### src/rtl/bus_if.sv
// Pipeline-side memory access unit: SPM hits are served combinationally (zero wait), other regions go through a bus master handshake.
// Bus accesses stall the stage via busy until bus_rdy_; stall holds the completed read data, flush only masks new requests.
module bus_if #(
    parameter int                SEL_W   = 3,
    parameter logic [SEL_W-1:0]  SPM_SEL = 3'b001,
    parameter int                SPM_AW  = 12
) (
    input  logic               clk,
    input  logic               reset_,
    input  logic               stall,
    input  logic               flush,
    output logic               busy,
    input  logic [29:0]        addr,
    input  logic               as_,
    input  logic               rw,
    input  logic [31:0]        wr_data,
    output logic [31:0]        rd_data,
    input  logic [31:0]        spm_rd_data,
    output logic [SPM_AW-1:0]  spm_addr,
    output logic               spm_as_,
    output logic               spm_rw,
    output logic [31:0]        spm_wr_data,
    input  logic [31:0]        bus_rd_data,
    input  logic               bus_rdy_,
    input  logic               bus_grnt_,
    output logic               bus_req_,
    output logic [29:0]        bus_addr,
    output logic               bus_as_,
    output logic               bus_rw,
    output logic [31:0]        bus_wr_data
);

    typedef enum logic [1:0] {
        IDLE   = 2'd0,
        REQ    = 2'd1,
        ACCESS = 2'd2,
        WAIT   = 2'd3
    } state_t;

    state_t      r_state;
    logic [31:0] r_rd_buf;

    logic w_spm_region;
    logic w_new_req;
    logic w_spm_hit;
    logic w_bus_hit;

    assign w_spm_region = (addr[29:30-SEL_W] == SPM_SEL);
    assign w_new_req    = (r_state == IDLE) && !as_ && !flush;
    assign w_spm_hit    = w_new_req && w_spm_region;
    assign w_bus_hit    = w_new_req && !w_spm_region;

    assign spm_addr    = addr[SPM_AW-1:0];
    assign spm_rw      = rw;
    assign spm_wr_data = wr_data;
    assign spm_as_     = !w_spm_hit;

    always_comb begin
        busy    = 1'b0;
        rd_data = r_rd_buf;
        case (r_state)
            IDLE: begin
                busy = w_bus_hit;
                if (w_spm_hit) begin
                    rd_data = spm_rd_data;
                end
            end
            REQ: begin
                busy = 1'b1;
            end
            ACCESS: begin
                // Ready data bypasses rd_buf so the stage sees it in the completing cycle.
                busy = bus_rdy_;
                if (!bus_rdy_) begin
                    rd_data = bus_rd_data;
                end
            end
            default: begin
                busy = 1'b0;
            end
        endcase
    end

    always_ff @(posedge clk or negedge reset_) begin
        if (!reset_) begin
            r_state     <= IDLE;
            bus_req_    <= 1'b1;
            bus_as_     <= 1'b1;
            bus_rw      <= 1'b1;
            bus_addr    <= '0;
            bus_wr_data <= '0;
            r_rd_buf    <= '0;
        end else begin
            case (r_state)
                IDLE: begin
                    if (w_bus_hit) begin
                        bus_addr    <= addr;
                        bus_rw      <= rw;
                        bus_wr_data <= wr_data;
                        bus_req_    <= 1'b0;
                        r_state     <= REQ;
                    end
                end
                REQ: begin
                    if (!bus_grnt_) begin
                        bus_as_ <= 1'b0;
                        r_state <= ACCESS;
                    end
                end
                ACCESS: begin
                    // Strobe is a single-cycle pulse even when the slave inserts wait states.
                    bus_as_ <= 1'b1;
                    if (!bus_rdy_) begin
                        bus_req_ <= 1'b1;
                        r_rd_buf <= bus_rd_data;
                        r_state  <= stall ? WAIT : IDLE;
                    end
                end
                WAIT: begin
                    if (flush || !stall) begin
                        r_state <= IDLE;
                    end
                end
                default: begin
                    r_state <= IDLE;
                end
            endcase
        end
    end

endmodule

### config.mk
export PLATFORM = ihp-sg13g2
export DESIGN_NAME = bus_if
export DESIGN_NICKNAME = d
export VERILOG_FILES = /design/src/rtl/bus_if.sv
export SDC_FILE = /design/constraint.sdc
export NUM_CORES = 1
export LEC_CHECK = 0
export BUFFER_PORTS_ARGS = -buffer_cell sg13g2_buf_4
export CAP_MARGIN = 20
export CORE_AREA = 25 25 186 189
export CTS_CLUSTER_SIZE = 4
export DETAILED_ROUTE_END_ITERATION = 6
export DIE_AREA = 0 0 211 214
export PLACE_DENSITY_LB_ADDON = 0.2
export SYNTH_ARGS = -nofsm -noshare
export SYNTH_HDL_FRONTEND = slang
export SYNTH_SLANG_ARGS = --single-unit
### constraint.sdc
create_clock -name clk -period 1.6 [get_ports clk]
set_clock_uncertainty 0.15 [all_clocks]
set_input_delay 0.08 -clock clk [delete_from_list [all_inputs] [get_ports clk]]
set_output_delay 0.08 -clock clk [all_outputs]
set_load 0.01 [all_outputs]
# Word-level counts from Yosys, hierarchy flattened
# Cells that the tools add are included.
# totals
regBits	99
out_inout_bits	144
inputBits	134
elab_cells	47
# classes
n_eq_ne	8
n_reduce_logical	17
n_mux	15
# ops
cell	n
32-bit 2-to-1 mux	2
32-bit case mux with 2 select lines	1
2-bit 2-to-1 mux	5
2-bit inequality test (second input constant)	4
2-bit case mux with 4 select lines	1
1-bit zero test	5
2-bit == test (second input constant)	2
1-bit logical AND	4
1-bit case mux with 2 select lines	2
2-bit AND reduction	2
4-bit AND reduction	1
2-bit nonzero test	2
3-bit by 1-bit == test with 1-bit output (second input constant)	1
1-bit 2-to-1 mux	3
1-bit case mux with 3 select lines	1
3-bit AND reduction	1
2-bit by 1-bit == test with 1-bit output (second input constant)	1
2-bit zero test	1
1-bit logical OR	1

# Depth between registers and ports, before layout
# Gate-level depths: netlist of run 1.
# depth
word_depth	6
depth_mapped	7

# Worst setup path after synthesis of run 1
# OpenSTA, ideal clock, no wires.
# synth_path
kind	register to register
start	register r_state[1]
end	register bus_wr_data[10]
path_slack_ns	0.316
setup_ns	0.122
t_arrival_ns	1.012
period_less_slack_ns	1.284
path_buffers	2
path_stages_with_launch	6
path_cell_list	dfrbpq_1 > or4_1 > a21oi_1 > buf_2 > buf_4 > mux2_1
# synth_via
elab_chain_cells	5
# synth_rtl
item	line	rtl
from (decl)	40	state_t r_state;
from (signal assigned)	116	r_state <= stall ? WAIT : IDLE;
2-bit zero test (*)	49, 94	
1-bit logical AND (2 in a row)	49	assign w_new_req = (r_state == IDLE) && !as_ && !flush;
1-bit logical AND	51	assign w_bus_hit = w_new_req && !w_spm_region;
2-bit AND reduction (no source line) (*)	n/a	
to (signal assigned)	99	bus_wr_data <= wr_data;
to (decl)	30	output logic [31:0] bus_wr_data
# Every way passes the cells marked *; elsewhere a longest branch is shown, timed or not.
# A chain may end at the register's enable or synchronous reset.

# Final worst setup path of run 1
# layout_path
start	register r_state[1]
end	output rd_data[30]
# layout_via
elab_chain_cells	6
# layout_rtl
item	line	rtl
2-bit zero test	49, 61	
1-bit logical AND (2 in a row)	49	
1-bit logical AND	50	assign w_spm_hit = w_new_req && w_spm_region;
32-bit 2-to-1 mux	64	if (w_spm_hit) begin
32-bit case mux with 2 select lines (*)	61	case (r_state)
to (decl)	17	output logic [31:0] rd_data,
# Marked as above.

==> results by group, run 1 <==
STA
  – Max-fanout violation count: 1
  – Final slew viol count: 0
  – Fmax: between 0.6 and 0.7 GHz
  – Setup violators final: 7
  – PnR worst setup slack: -9.70 ps
  – Slew @ Worst Pin: approximately 240 ps
  – Total Neg Setup Slack: -28.3 ps
  – RSZ-0062 raised after global routing: true
  – Final Hold Fails: 0
  – Slew headroom: 0.905
  – Fin crit share: 1.01
  – Min cycle time layout: between 1500 and 2000 ps

Global route
  – Maximum number of pins on one net before global-route repair: 17
  – Total grt overflow: 0
  – Initial antenna violation count: 0
  – GR peak layer: Metal2
  – Vias in the first global route: 4960
  – Metal4 Resource Use GR: 0
  – GR Layer Usage Metal2: 0.217
  – Grt Metal3 use: 0.112
  – GRT Overall Usage: 0.0790
  – First-pass GRT wire length: 39.2 mm

Setup path
  – Worst r2r dst: bus_wr_data[10]
  – Worst Path Class, Setup: reg -> out
  – Worst setup EP type: output port
  – Critical Path AT: approximately 1400 ps
  – Worst reg2reg path depth: 8
  – WP data required: roughly 1400 ps
  – Startpoint Class: flop
  – Worst Path Max Fanout: 6
  – Reg-to-Reg Start: r_state[1]
  – R2r setup slk: 110 ps

Logic synthesis
  – Number of synthesized register bits: 99
  – Mean Syn Cell Area: 19.3 sq um
  – Yosys synthesis warning count: 1
  – Cell Area, Synth: ~8700 sq um
  – Syn Nets: ~600
  – Seq/Total Area, Yosys: 0.559
  – Mapped Cells: 449
  – Distinct cells, synth: 20

Worst hold path
  – Worst hold start: bus_rdy_
  – Worst Hold Class: in -> reg
  – Hold Path Cell Cnt: 5
  – Worst Hold Path EP: r_rd_buf[4]

Cells and area
  – Share of cells above drive strength 1: 0.385
  – Design area: about 15000 sq um
  – Commonest non-fill, non-tap cell in the layout: buf_4
  – Final net count: just under 1000
  – P&R area growth vs syn: 77.3%
  – Final Util: 0.591
  – Ant. Diodes: 0
  – Commonest cells after routing, fill and taps aside: buf_4 (285), dlygate4sd3_1 (102), dfrbpq_1 (97)

Pwr
  – Lkg Pwr: between 800 and 900 nW
  – Cell Pwr Density: 799 nW/um^2
  – VDD IR max: roughly 9.0 mV

Placement
  – DP HPWL: 21.5 mm
  – Placed cell area: 12600 sq um
  – GPL Wtd Cong: 0.575
  – Port-buffer cells: 277

CTS
  – Clk Latency, worst-skew pair: ~300 ps
  – Worst-path clk slew: around 30 ps
  – H-tree depth: 4
  – Clock buffer depth: 2
  – CTS tree: done
  – Total CTS buffers: 17
  – Clock sink count: roughly 100
  – Clock Root Buffer: buf_8

Route
  – Via/cell ratio: 5.27
  – DR WL/cell: roughly 32 um
  – Vias: ~4500
  – Detailed Routing Iterations Pass 1: 4
  – Initial DRC count: 236
  – DRT antenna net count: 0
  – DRC: 0
  – Final WL: about 27 mm

Floorplanning
  – Core box area: 26100 sq um
  – Tap cells: 0
  – Die area: 45200 sq um
  – # IOs: roughly 280
  – Die width: between 200 and 250 um
  – Row Count: 43
  – Initial core utilization: 0.333
  – Die Span Y: around 210 um

Outcome
  – Failing checks: max-fanout violations, negative setup slack
  – Status: finished, violations left

Job
  – Max_cap viols: 0
## synth_stat cells (all sizes together)
| library cell | instances | area (sq um) |
|---|---|---|
| nor2 | 6 | 43.5 |
| nor4 | 2 | 32.7 |
| a22oi | 29 | 315 |
| nand2 | 31 | 225 |
| a21oi | 3 | 27.2 |
| o21ai | 60 | 544 |
| buf | 74 | 575 |
| mux2 | 96 | 1740 |
| nand3b | 1 | 12.7 |
| dfrbpq | 99 | 4850 |
| nor2b | 3 | 27.2 |
| nand2b | 2 | 18.1 |
| or4 | 1 | 14.5 |
| inv | 37 | 201 |
| or2 | 3 | 27.2 |
| a221oi | 1 | 14.5 |
| a21o | 1 | 12.7 |
## per-stage QoR
step	power (mW)	setup WS, ps	instances	hold WS [ps]
after floorplan	7.24	316	449	2.12
after global placement	9.75	167	712	80.3
after detailed placement	9.81	111	712	85.7
after global routing	12.9	-138	860	24.3
final	12.3	-9.70	860	7.40
after CTS	12.4	-64.0	852	2.28
## layout make-up
cell class | instances | area (sq um)
Clock inverter | 13 | 70.8
Sequential cell | 99 | 4850
Multi-Input combinational cell | 239 | 3060
Fill cell | 1291 | 10700
Clock buffer | 17 | 749
Inverter | 37 | 203
Timing Repair Buffer | 455 | 6450
## layer usage
metal   up-vias  wire [um]
Metal1     2392          -
Metal2     2067      16100
Metal3       74      10600
Metal4        0        506
Metal5        -          0
## how the worst max path moves through the flow
stage               start              end  cells after the start
4_1_cts        r_state[0]       rd_data[1]                      7
3_3_place_gp   r_state[1]      rd_data[16]                      7
6_report       r_state[1]      rd_data[30]                      8
2_1_floorplan  r_state[1]  bus_wr_data[10]                      5
3_5_place_dp   r_state[1]      rd_data[30]                      7
5_1_grt        r_state[1]      rd_data[23]                      7
## state kept, by name, summed over array words and instances, names as in the netlist
name / flops
bus_wr_data: 32
r_rd_buf: 32
bus_addr: 30
r_state: 2
bus_as_: 1
bus_req_: 1
bus_rw: 1
## what timing repair did
action	CTS	global route
endpoints found under the hold margin	111	0
hold buffers	102	0
pin swaps	15	3
gates cloned	0	0
setup buffers	8	8
endpoints found under the setup margin	33	34
resized for setup	22	7
## where the power goes
group	internal [mW]	switching [mW]
clock network	1.52	0.749
logic	2.72	1.86
registers	5.04	0.409
total	9.28	3.02
## worst max-delay path: stages, from the launching register on
cell      delay, ps
dfrbpq_2        200
or4_1           210
nor4_2           90
buf_2           120
buf_2           100
buf_4           110
a22oi_1          70
o21ai_1          60
buf_4           120
## kinds of logic after synthesis
logic type | Yosys count | synth area share
flops | 99 | 0.559
mux | 96 | 0.201
compound gates | 94 | 0.105
buf+inv | 111 | 0.0894
simple gates | 49 | 0.0462
Power figures use the tool's default switching activity.
==> run 2: changes to the inputs <==
==> config.mk (replaced) <==
export PLATFORM = ihp-sg13g2
export DESIGN_NAME = bus_if
export DESIGN_NICKNAME = d
export VERILOG_FILES = /design/src/rtl/bus_if.sv
export SDC_FILE = /design/constraint.sdc
export NUM_CORES = 1
export LEC_CHECK = 0
export CAP_MARGIN = 20
export CORE_AREA = 25 25 148 151
export CTS_CLUSTER_SIZE = 4
export DETAILED_ROUTE_END_ITERATION = 6
export DIE_AREA = 0 0 173 176
export DONT_BUFFER_PORTS = 1
export PLACE_DENSITY_LB_ADDON = 0.2
export SYNTH_ARGS = -nofsm -noshare
export SYNTH_HDL_FRONTEND = slang
export SYNTH_SLANG_ARGS = --single-unit
==> run 2 against run 1 <==
  * The run ends with negative hold slack, max-fanout violations, negative setup slack unresolved
  * Power is 20% lower
  * Final area is 27% lower
  * Global-route usage is 1.8 points higher
  * Wire length is 14% lower
  * Clock-buffer cell count stayed put
  * Via count is 15% lower
  * Sequential share of layout area is 12 points higher
  * Die area is 33% lower
  * Cell count is 33% lower
  * First-iteration DRC count is 33% higher
  * Critical path depth is 1 lower
  * Non-clock buffer count is 288 lower
  * Critical path type unchanged
  * Critical endpoint is now rd_data[6]
  * Largest power group unchanged
  * Highest routed layer is now Metal5
==> results by group, run 2 (synthesis gave the netlist of run 1 again) <==
Cells and area
  – Final net count: slightly below 700
  – P&R area growth vs syn: 29.1%
  – Share of cells above drive strength 1: 0.0979
  – Commonest non-fill, non-tap cell in the layout: dlygate4sd3_1
  – Fin cells: between 500 and 600
  – Ant. Diodes: 0
  – Biggest regs: bus_wr_data (32), r_rd_buf (32), bus_addr (30)
  – Design area: 11200 sq um
  – Commonest cells after routing, fill and taps aside: dlygate4sd3_1 (116), dfrbpq_1 (97), mux2_1 (95)

Pwr
  – Lkg Pwr: 348 nW
  – VDD IR max: ~22 mV
  – Cell Pwr Density: around 900 nW/um^2

Placement
  – DP HPWL: roughly 16 mm
  – Placed cell count: around 410
  – Port-buffer cells: 0
  – GPL Wtd Cong: around 0.57
  – Placed cell area: between 8000 and 9000 sq um
  – Setup WS pre-CTS: between 150 and 200 ps

STA
  – Final slew viol count: 0
  – Hold WS: -297 ps
  – Fin crit share: 1.01
  – Final Hold Fails: ~100
  – Min cycle time layout: 1620 ps
  – Max-fanout violation count: 1
  – RSZ-0062 raised after global routing: true
  – Slew headroom: 0.898
  – Fmax: 0.618 GHz
  – PnR worst setup slack: -16.9 ps
  – Setup violators final: 4
  – Slew @ Worst Pin: 256 ps

Outcome
  – Status: finished, violations left
  – Failing checks: negative hold slack, max-fanout violations, negative setup slack

Route
  – Vias: ~3800
  – DRT antenna net count: 0
  – DRC: 0
  – Detailed Routing Iterations Pass 1: 4
  – DR WL/cell: approximately 41 um
  – Initial DRC count: around 320
  – Via/cell ratio: 6.71
  – Final WL: about 23 mm

Floorplanning
  – Tap cells: 0
  – Core box area: 14800 sq um
  – Die Span Y: 176 um
  – Initial core utilization: 0.587
  – Row Count: 32
  – Die area: 30400 sq um
  – Die width: around 170 um
  – # IOs: around 280

Global route
  – Total grt overflow: 0
  – Vias in the first global route: ~3800
  – First-pass GRT wire length: approximately 32 mm
  – GRT Overall Usage: 0.0968
  – Initial antenna violation count: 0
  – Maximum number of pins on one net before global-route repair: 100

CTS
  – CTS tree: done
  – Clock buffer depth: 2
  – Clock sink count: 99
  – Clock Root Buffer: buf_4
  – H-tree depth: 4
  – Total CTS buffers: 17
  – Worst-path clk slew: 40 ps
  – Clk Latency, worst-skew pair: between 300 and 400 ps

Setup path
  – WP data required: roughly 1400 ps
  – Worst Path Max Fanout: 8
  – Worst reg2reg path depth: 8
  – Worst setup EP type: output port
  – Startpoint Class: flop
  – Critical Path AT: approximately 1400 ps
  – Worst Path Class, Setup: reg -> out

Job
  – Max_cap viols: 0

Worst hold path
  – Worst Hold Class: in -> async
## run 2: power breakdown
group	switching, mW	internal (mW)
Sequential	0.735	5.04
Clock	0.624	0.779
Combinational	1.22	1.47
Total	2.58	7.29
## run 2: critical path: stages (launching register included)
cell and delay, ps:
dfrbpq_2 190, or4_1 210, nor4_2 140, buf_4 170, buf_8 90, buf_16 70, a22oi_1 80, o21ai_1 120
## run 2: what timing repair did
action	4_1_cts	5_1_grt
hold buffers	101	18
endpoints found under the setup margin	31	39
setup buffers	10	6
hold endpoints to repair	198	120
resized for setup	24	18
pin swaps	26	14
cloned	0	0
## run 2: per-stage QoR
stage	power, mW	TNS (ps)	util
6_report	9.87	-29.3	0.757
3_5_place_dp	7.93	0	0.572
2_1_floorplan	7.24	0	-
3_3_place_gp	7.87	0	0.572
4_1_cts	9.65	-1390	0.730
5_1_grt	10.3	-2570	0.757
## run 2: path summary, 6_finish.rpt
check,startpoint,to,slack [ps]
worst max-delay path,r_state[0],rd_data[6],-20
worst min-delay path,reset_,bus_wr_data[0],-300
worst max register to register,r_state[0],bus_wr_data[9],30
worst min register to register,r_rd_buf[15],r_rd_buf[15],170
max in group asynchronous,reset_,r_rd_buf[5],1530
min in group clk,wr_data[30],spm_wr_data[30],10
## run 2: routing by layer
metal | routed length (um) | GRT usage | vias up
Metal5 | 7 | 0 | -
Metal4 | 917 | 0.000730 | 2
Metal3 | 9860 | 0.144 | 136
Metal2 | 12500 | 0.255 | 1891
Metal1 | - | - | 1810
## run 2: cell type report
type | instances | area, sq um
Fill cell | 519 | 3590
Clock inverter | 13 | 70.8
Inverter | 37 | 203
Timing Repair Buffer | 167 | 2620
Sequential cell | 99 | 4850
Clock buffer | 17 | 392
Multi-Input combinational cell | 239 | 3070
==> run 3: changes to the inputs <==
--- a/config.mk
+++ b/config.mk
@@ -6,10 +6,10 @@
 export NUM_CORES = 1
 export LEC_CHECK = 0
 export CAP_MARGIN = 20
-export CORE_AREA = 25 25 148 151
+export CORE_AREA = 25 25 152 155
 export CTS_CLUSTER_SIZE = 4
 export DETAILED_ROUTE_END_ITERATION = 6
-export DIE_AREA = 0 0 173 176
+export DIE_AREA = 0 0 177 180
 export DONT_BUFFER_PORTS = 1
 export PLACE_DENSITY_LB_ADDON = 0.2
 export SYNTH_ARGS = -nofsm -noshare
==> run 3 against run 2 <==
  * The run still ends with negative hold slack, max-fanout violations, negative setup slack unresolved
  * Global-route usage fell by 0.47 points
  * Combinational power rose by 2%
  * Clock-buffer cell count did not move
  * Via count fell by 2.9%
  * Sequential cell count did not move
  * Fmax rose by 0.16%
  * Worst setup slack improved by 2.6 ps
  * Utilization fell by 6.5 points
  * Power rose by 0.44%
  * Register-to-register slack improved by 40 ps
==> results by group, run 3 (synthesis gave the netlist of run 1 again) <==
Outcome
  – Status: finished, violations left
  – Failing checks: negative hold slack, max-fanout violations, negative setup slack

Route
  – Initial DRC count: 230
  – Routed length on Metal3: between 10 and 15 mm
  – DRT antenna net count: 0
  – Via/cell ratio: roughly 6.5
  – Routed length on Metal2: around 12 mm
  – DR WL/cell: around 40 um
  – DRC: 0
  – Metal4 WL: around 480 um
  – Vias: around 3700
  – Final WL: ~23 mm
  – Detailed Routing Iterations Pass 1: 4

STA
  – Fin crit share: 1.01
  – Fmax: between 0.6 and 0.7 GHz
  – Max-fanout violation count: 1
  – Min cycle time layout: approximately 1600 ps
  – Hold WS: -293 ps
  – Final Hold Fails: 99
  – Setup violators final: 1
  – Slew @ Worst Pin: between 200 and 300 ps
  – Final slew viol count: 0
  – PnR worst setup slack: -14.3 ps
  – Total Neg Setup Slack: -14.3 ps
  – Slew headroom: 0.888
  – RSZ-0062 raised after global routing: true

Placement
  – Port-buffer cells: 0
  – DP HPWL: ~16 mm
  – GPL Wtd Cong: 0.596

Floorplanning
  – Die width: about 180 um
  – Die area: roughly 32000 sq um
  – Core box area: roughly 16000 sq um
  – Initial core utilization: 0.535
  – Die Span Y: 180 um
  – # IOs: approximately 280
  – Row Count: 34
  – Tap cells: 0

Setup path
  – Startpoint Class: flop
  – Worst r2r dst: bus_addr[0]
  – CP most frequent cell: buf_16
  – Worst Path Max Fanout: 8
  – Critical Path AT: roughly 1400 ps
  – Worst reg2reg path depth: 6
  – Worst Path Class, Setup: reg -> out
  – WP data required: approximately 1400 ps
  – R2r setup slk: about 70 ps
  – Crit-path slowest cell: or4_1
  – Worst path cell trace: or4_1 > nor4_2 > buf_8 > buf_16 > buf_16 > a22oi_1 > o21ai_1
  – Max stage delay on crit path: around 200 ps
  – Worst setup EP type: output port
  – Reg-to-Reg Start: r_state[0]

CTS
  – Total CTS buffers: 17
  – H-tree depth: 4
  – Clk Latency, worst-skew pair: 330 ps
  – Clock Root Buffer: buf_4
  – Clock sink count: 99
  – Worst-path clk slew: about 40 ps
  – Clock buffer depth: 2
  – CTS tree: done

Job
  – Max_cap viols: 0

Cells and area
  – Share of cells above drive strength 1: 0.0906
  – Commonest non-fill, non-tap cell in the layout: dlygate4sd3_1
  – Biggest regs: bus_wr_data (32), r_rd_buf (32), bus_addr (30)
  – P&R area growth vs syn: 29.3%
  – Commonest cells after routing, fill and taps aside: dlygate4sd3_1 (115), dfrbpq_1 (97), mux2_1 (95)
  – Final net count: around 700
  – Final Util: 0.692
  – Ant. Diodes: 0

Global route
  – Total grt overflow: 0
  – GRT Overall Usage: 0.0921
  – Initial antenna violation count: 0
  – First-pass GRT wire length: roughly 32 mm
  – Vias in the first global route: a little under 4000
  – Maximum number of pins on one net before global-route repair: 100

Worst hold path
  – Worst Hold Class: in -> async

Pwr
  – Lkg Pwr: between 400 and 500 nW
  – Cell Pwr Density: slightly below 900 nW/um^2
  – VDD IR max: about 13 mV
==> run 3: cell count changes in the layout (fill, tap and decap cells not counted) <==
| cell | previous run | this run |
|---|---|---|
| nor2b_1 | 2 | 1 |
| inv_2 | 1 | 0 |
| buf_16 | 3 | 4 |
| or2_1 | 2 | 3 |
| a21oi_1 | 2 | 3 |
| inv_4 | 0 | 1 |
| nor2b_2 | 1 | 2 |
| dlygate4sd3_1 | 116 | 115 |
| buf_1 | 20 | 26 |
| a21oi_2 | 1 | 0 |
| buf_4 | 7 | 3 |
| or2_2 | 1 | 0 |
==> run 3: where the power goes <==
part	switching, mW	total (mW)	internal (mW)
Sequential	0.714	5.75	5.04
Clock	0.631	1.41	0.778
Combinational	1.25	2.75	1.50
Total	2.59	9.91	7.32
==> run 3: cell type report <==
| cell class | count | area (sq um) |
|---|---|---|
| inverters | 37 | 207 |
| flip-flops and latches | 99 | 4850 |
| clock inverters | 13 | 70.8 |
| fillers | 687 | 5000 |
| repair buffers | 169 | 2640 |
| clock buffers | 17 | 392 |
| multi-input cells | 239 | 3070 |
==> run 3: timing repair <==
item                                    in CTS  in global routing
resized for setup                           27                 15
hold buffers                               101                 14
setup buffers                                8                  5
endpoints found under the hold margin      198                115
endpoints found under the setup margin      30                 34
pin swaps                                   16                 19
==> run 3: how the worst max path moves through the flow <==
stage / startpoint / to / depth (start not counted)
final: r_state[0] / rd_data[3] / 7
after detailed placement: r_state[1] / rd_data[3] / 7
after global routing: r_state[1] / rd_data[3] / 7
after floorplan: r_state[1] / bus_wr_data[10] / 5
after CTS: r_state[0] / rd_data[29] / 6
after global placement: r_state[1] / bus_addr[10] / 6
==> run 3: metrics by stage <==
| step | instances | instance area, sq um | hold WS, ps | setup slack, ps | power (mW) |
|---|---|---|---|---|---|
| floorplan | 449 | 8680 | 2.12 | 316 | 7.24 |
| global placement | 417 | 8490 | 6.78 | 199 | 7.91 |
| detailed placement | 418 | 8500 | 6.16 | 82.0 | 7.99 |
| CTS | 557 | 10800 | -275 | -60.7 | 9.69 |
| global route | 574 | 11200 | -305 | -123 | 10.4 |
| finish | 574 | 11200 | -293 | -14.3 | 9.91 |
==> run 3: worst max-delay path: cells and delay by family, from the launching register on <==
family | cells | cell delay (ps)
buf+inv | 3 | 290
flops | 1 | 180
compound gates | 2 | 220
simple gates | 2 | 360
==> run 3: layer usage <==
metal   up-vias  GRT usage  share of wire
Metal2     1817      0.232           0.54
Metal3       94      0.144           0.44
Metal4        0   0.000824          0.021
Metal1     1817          -              -
Metal5        -          0              0
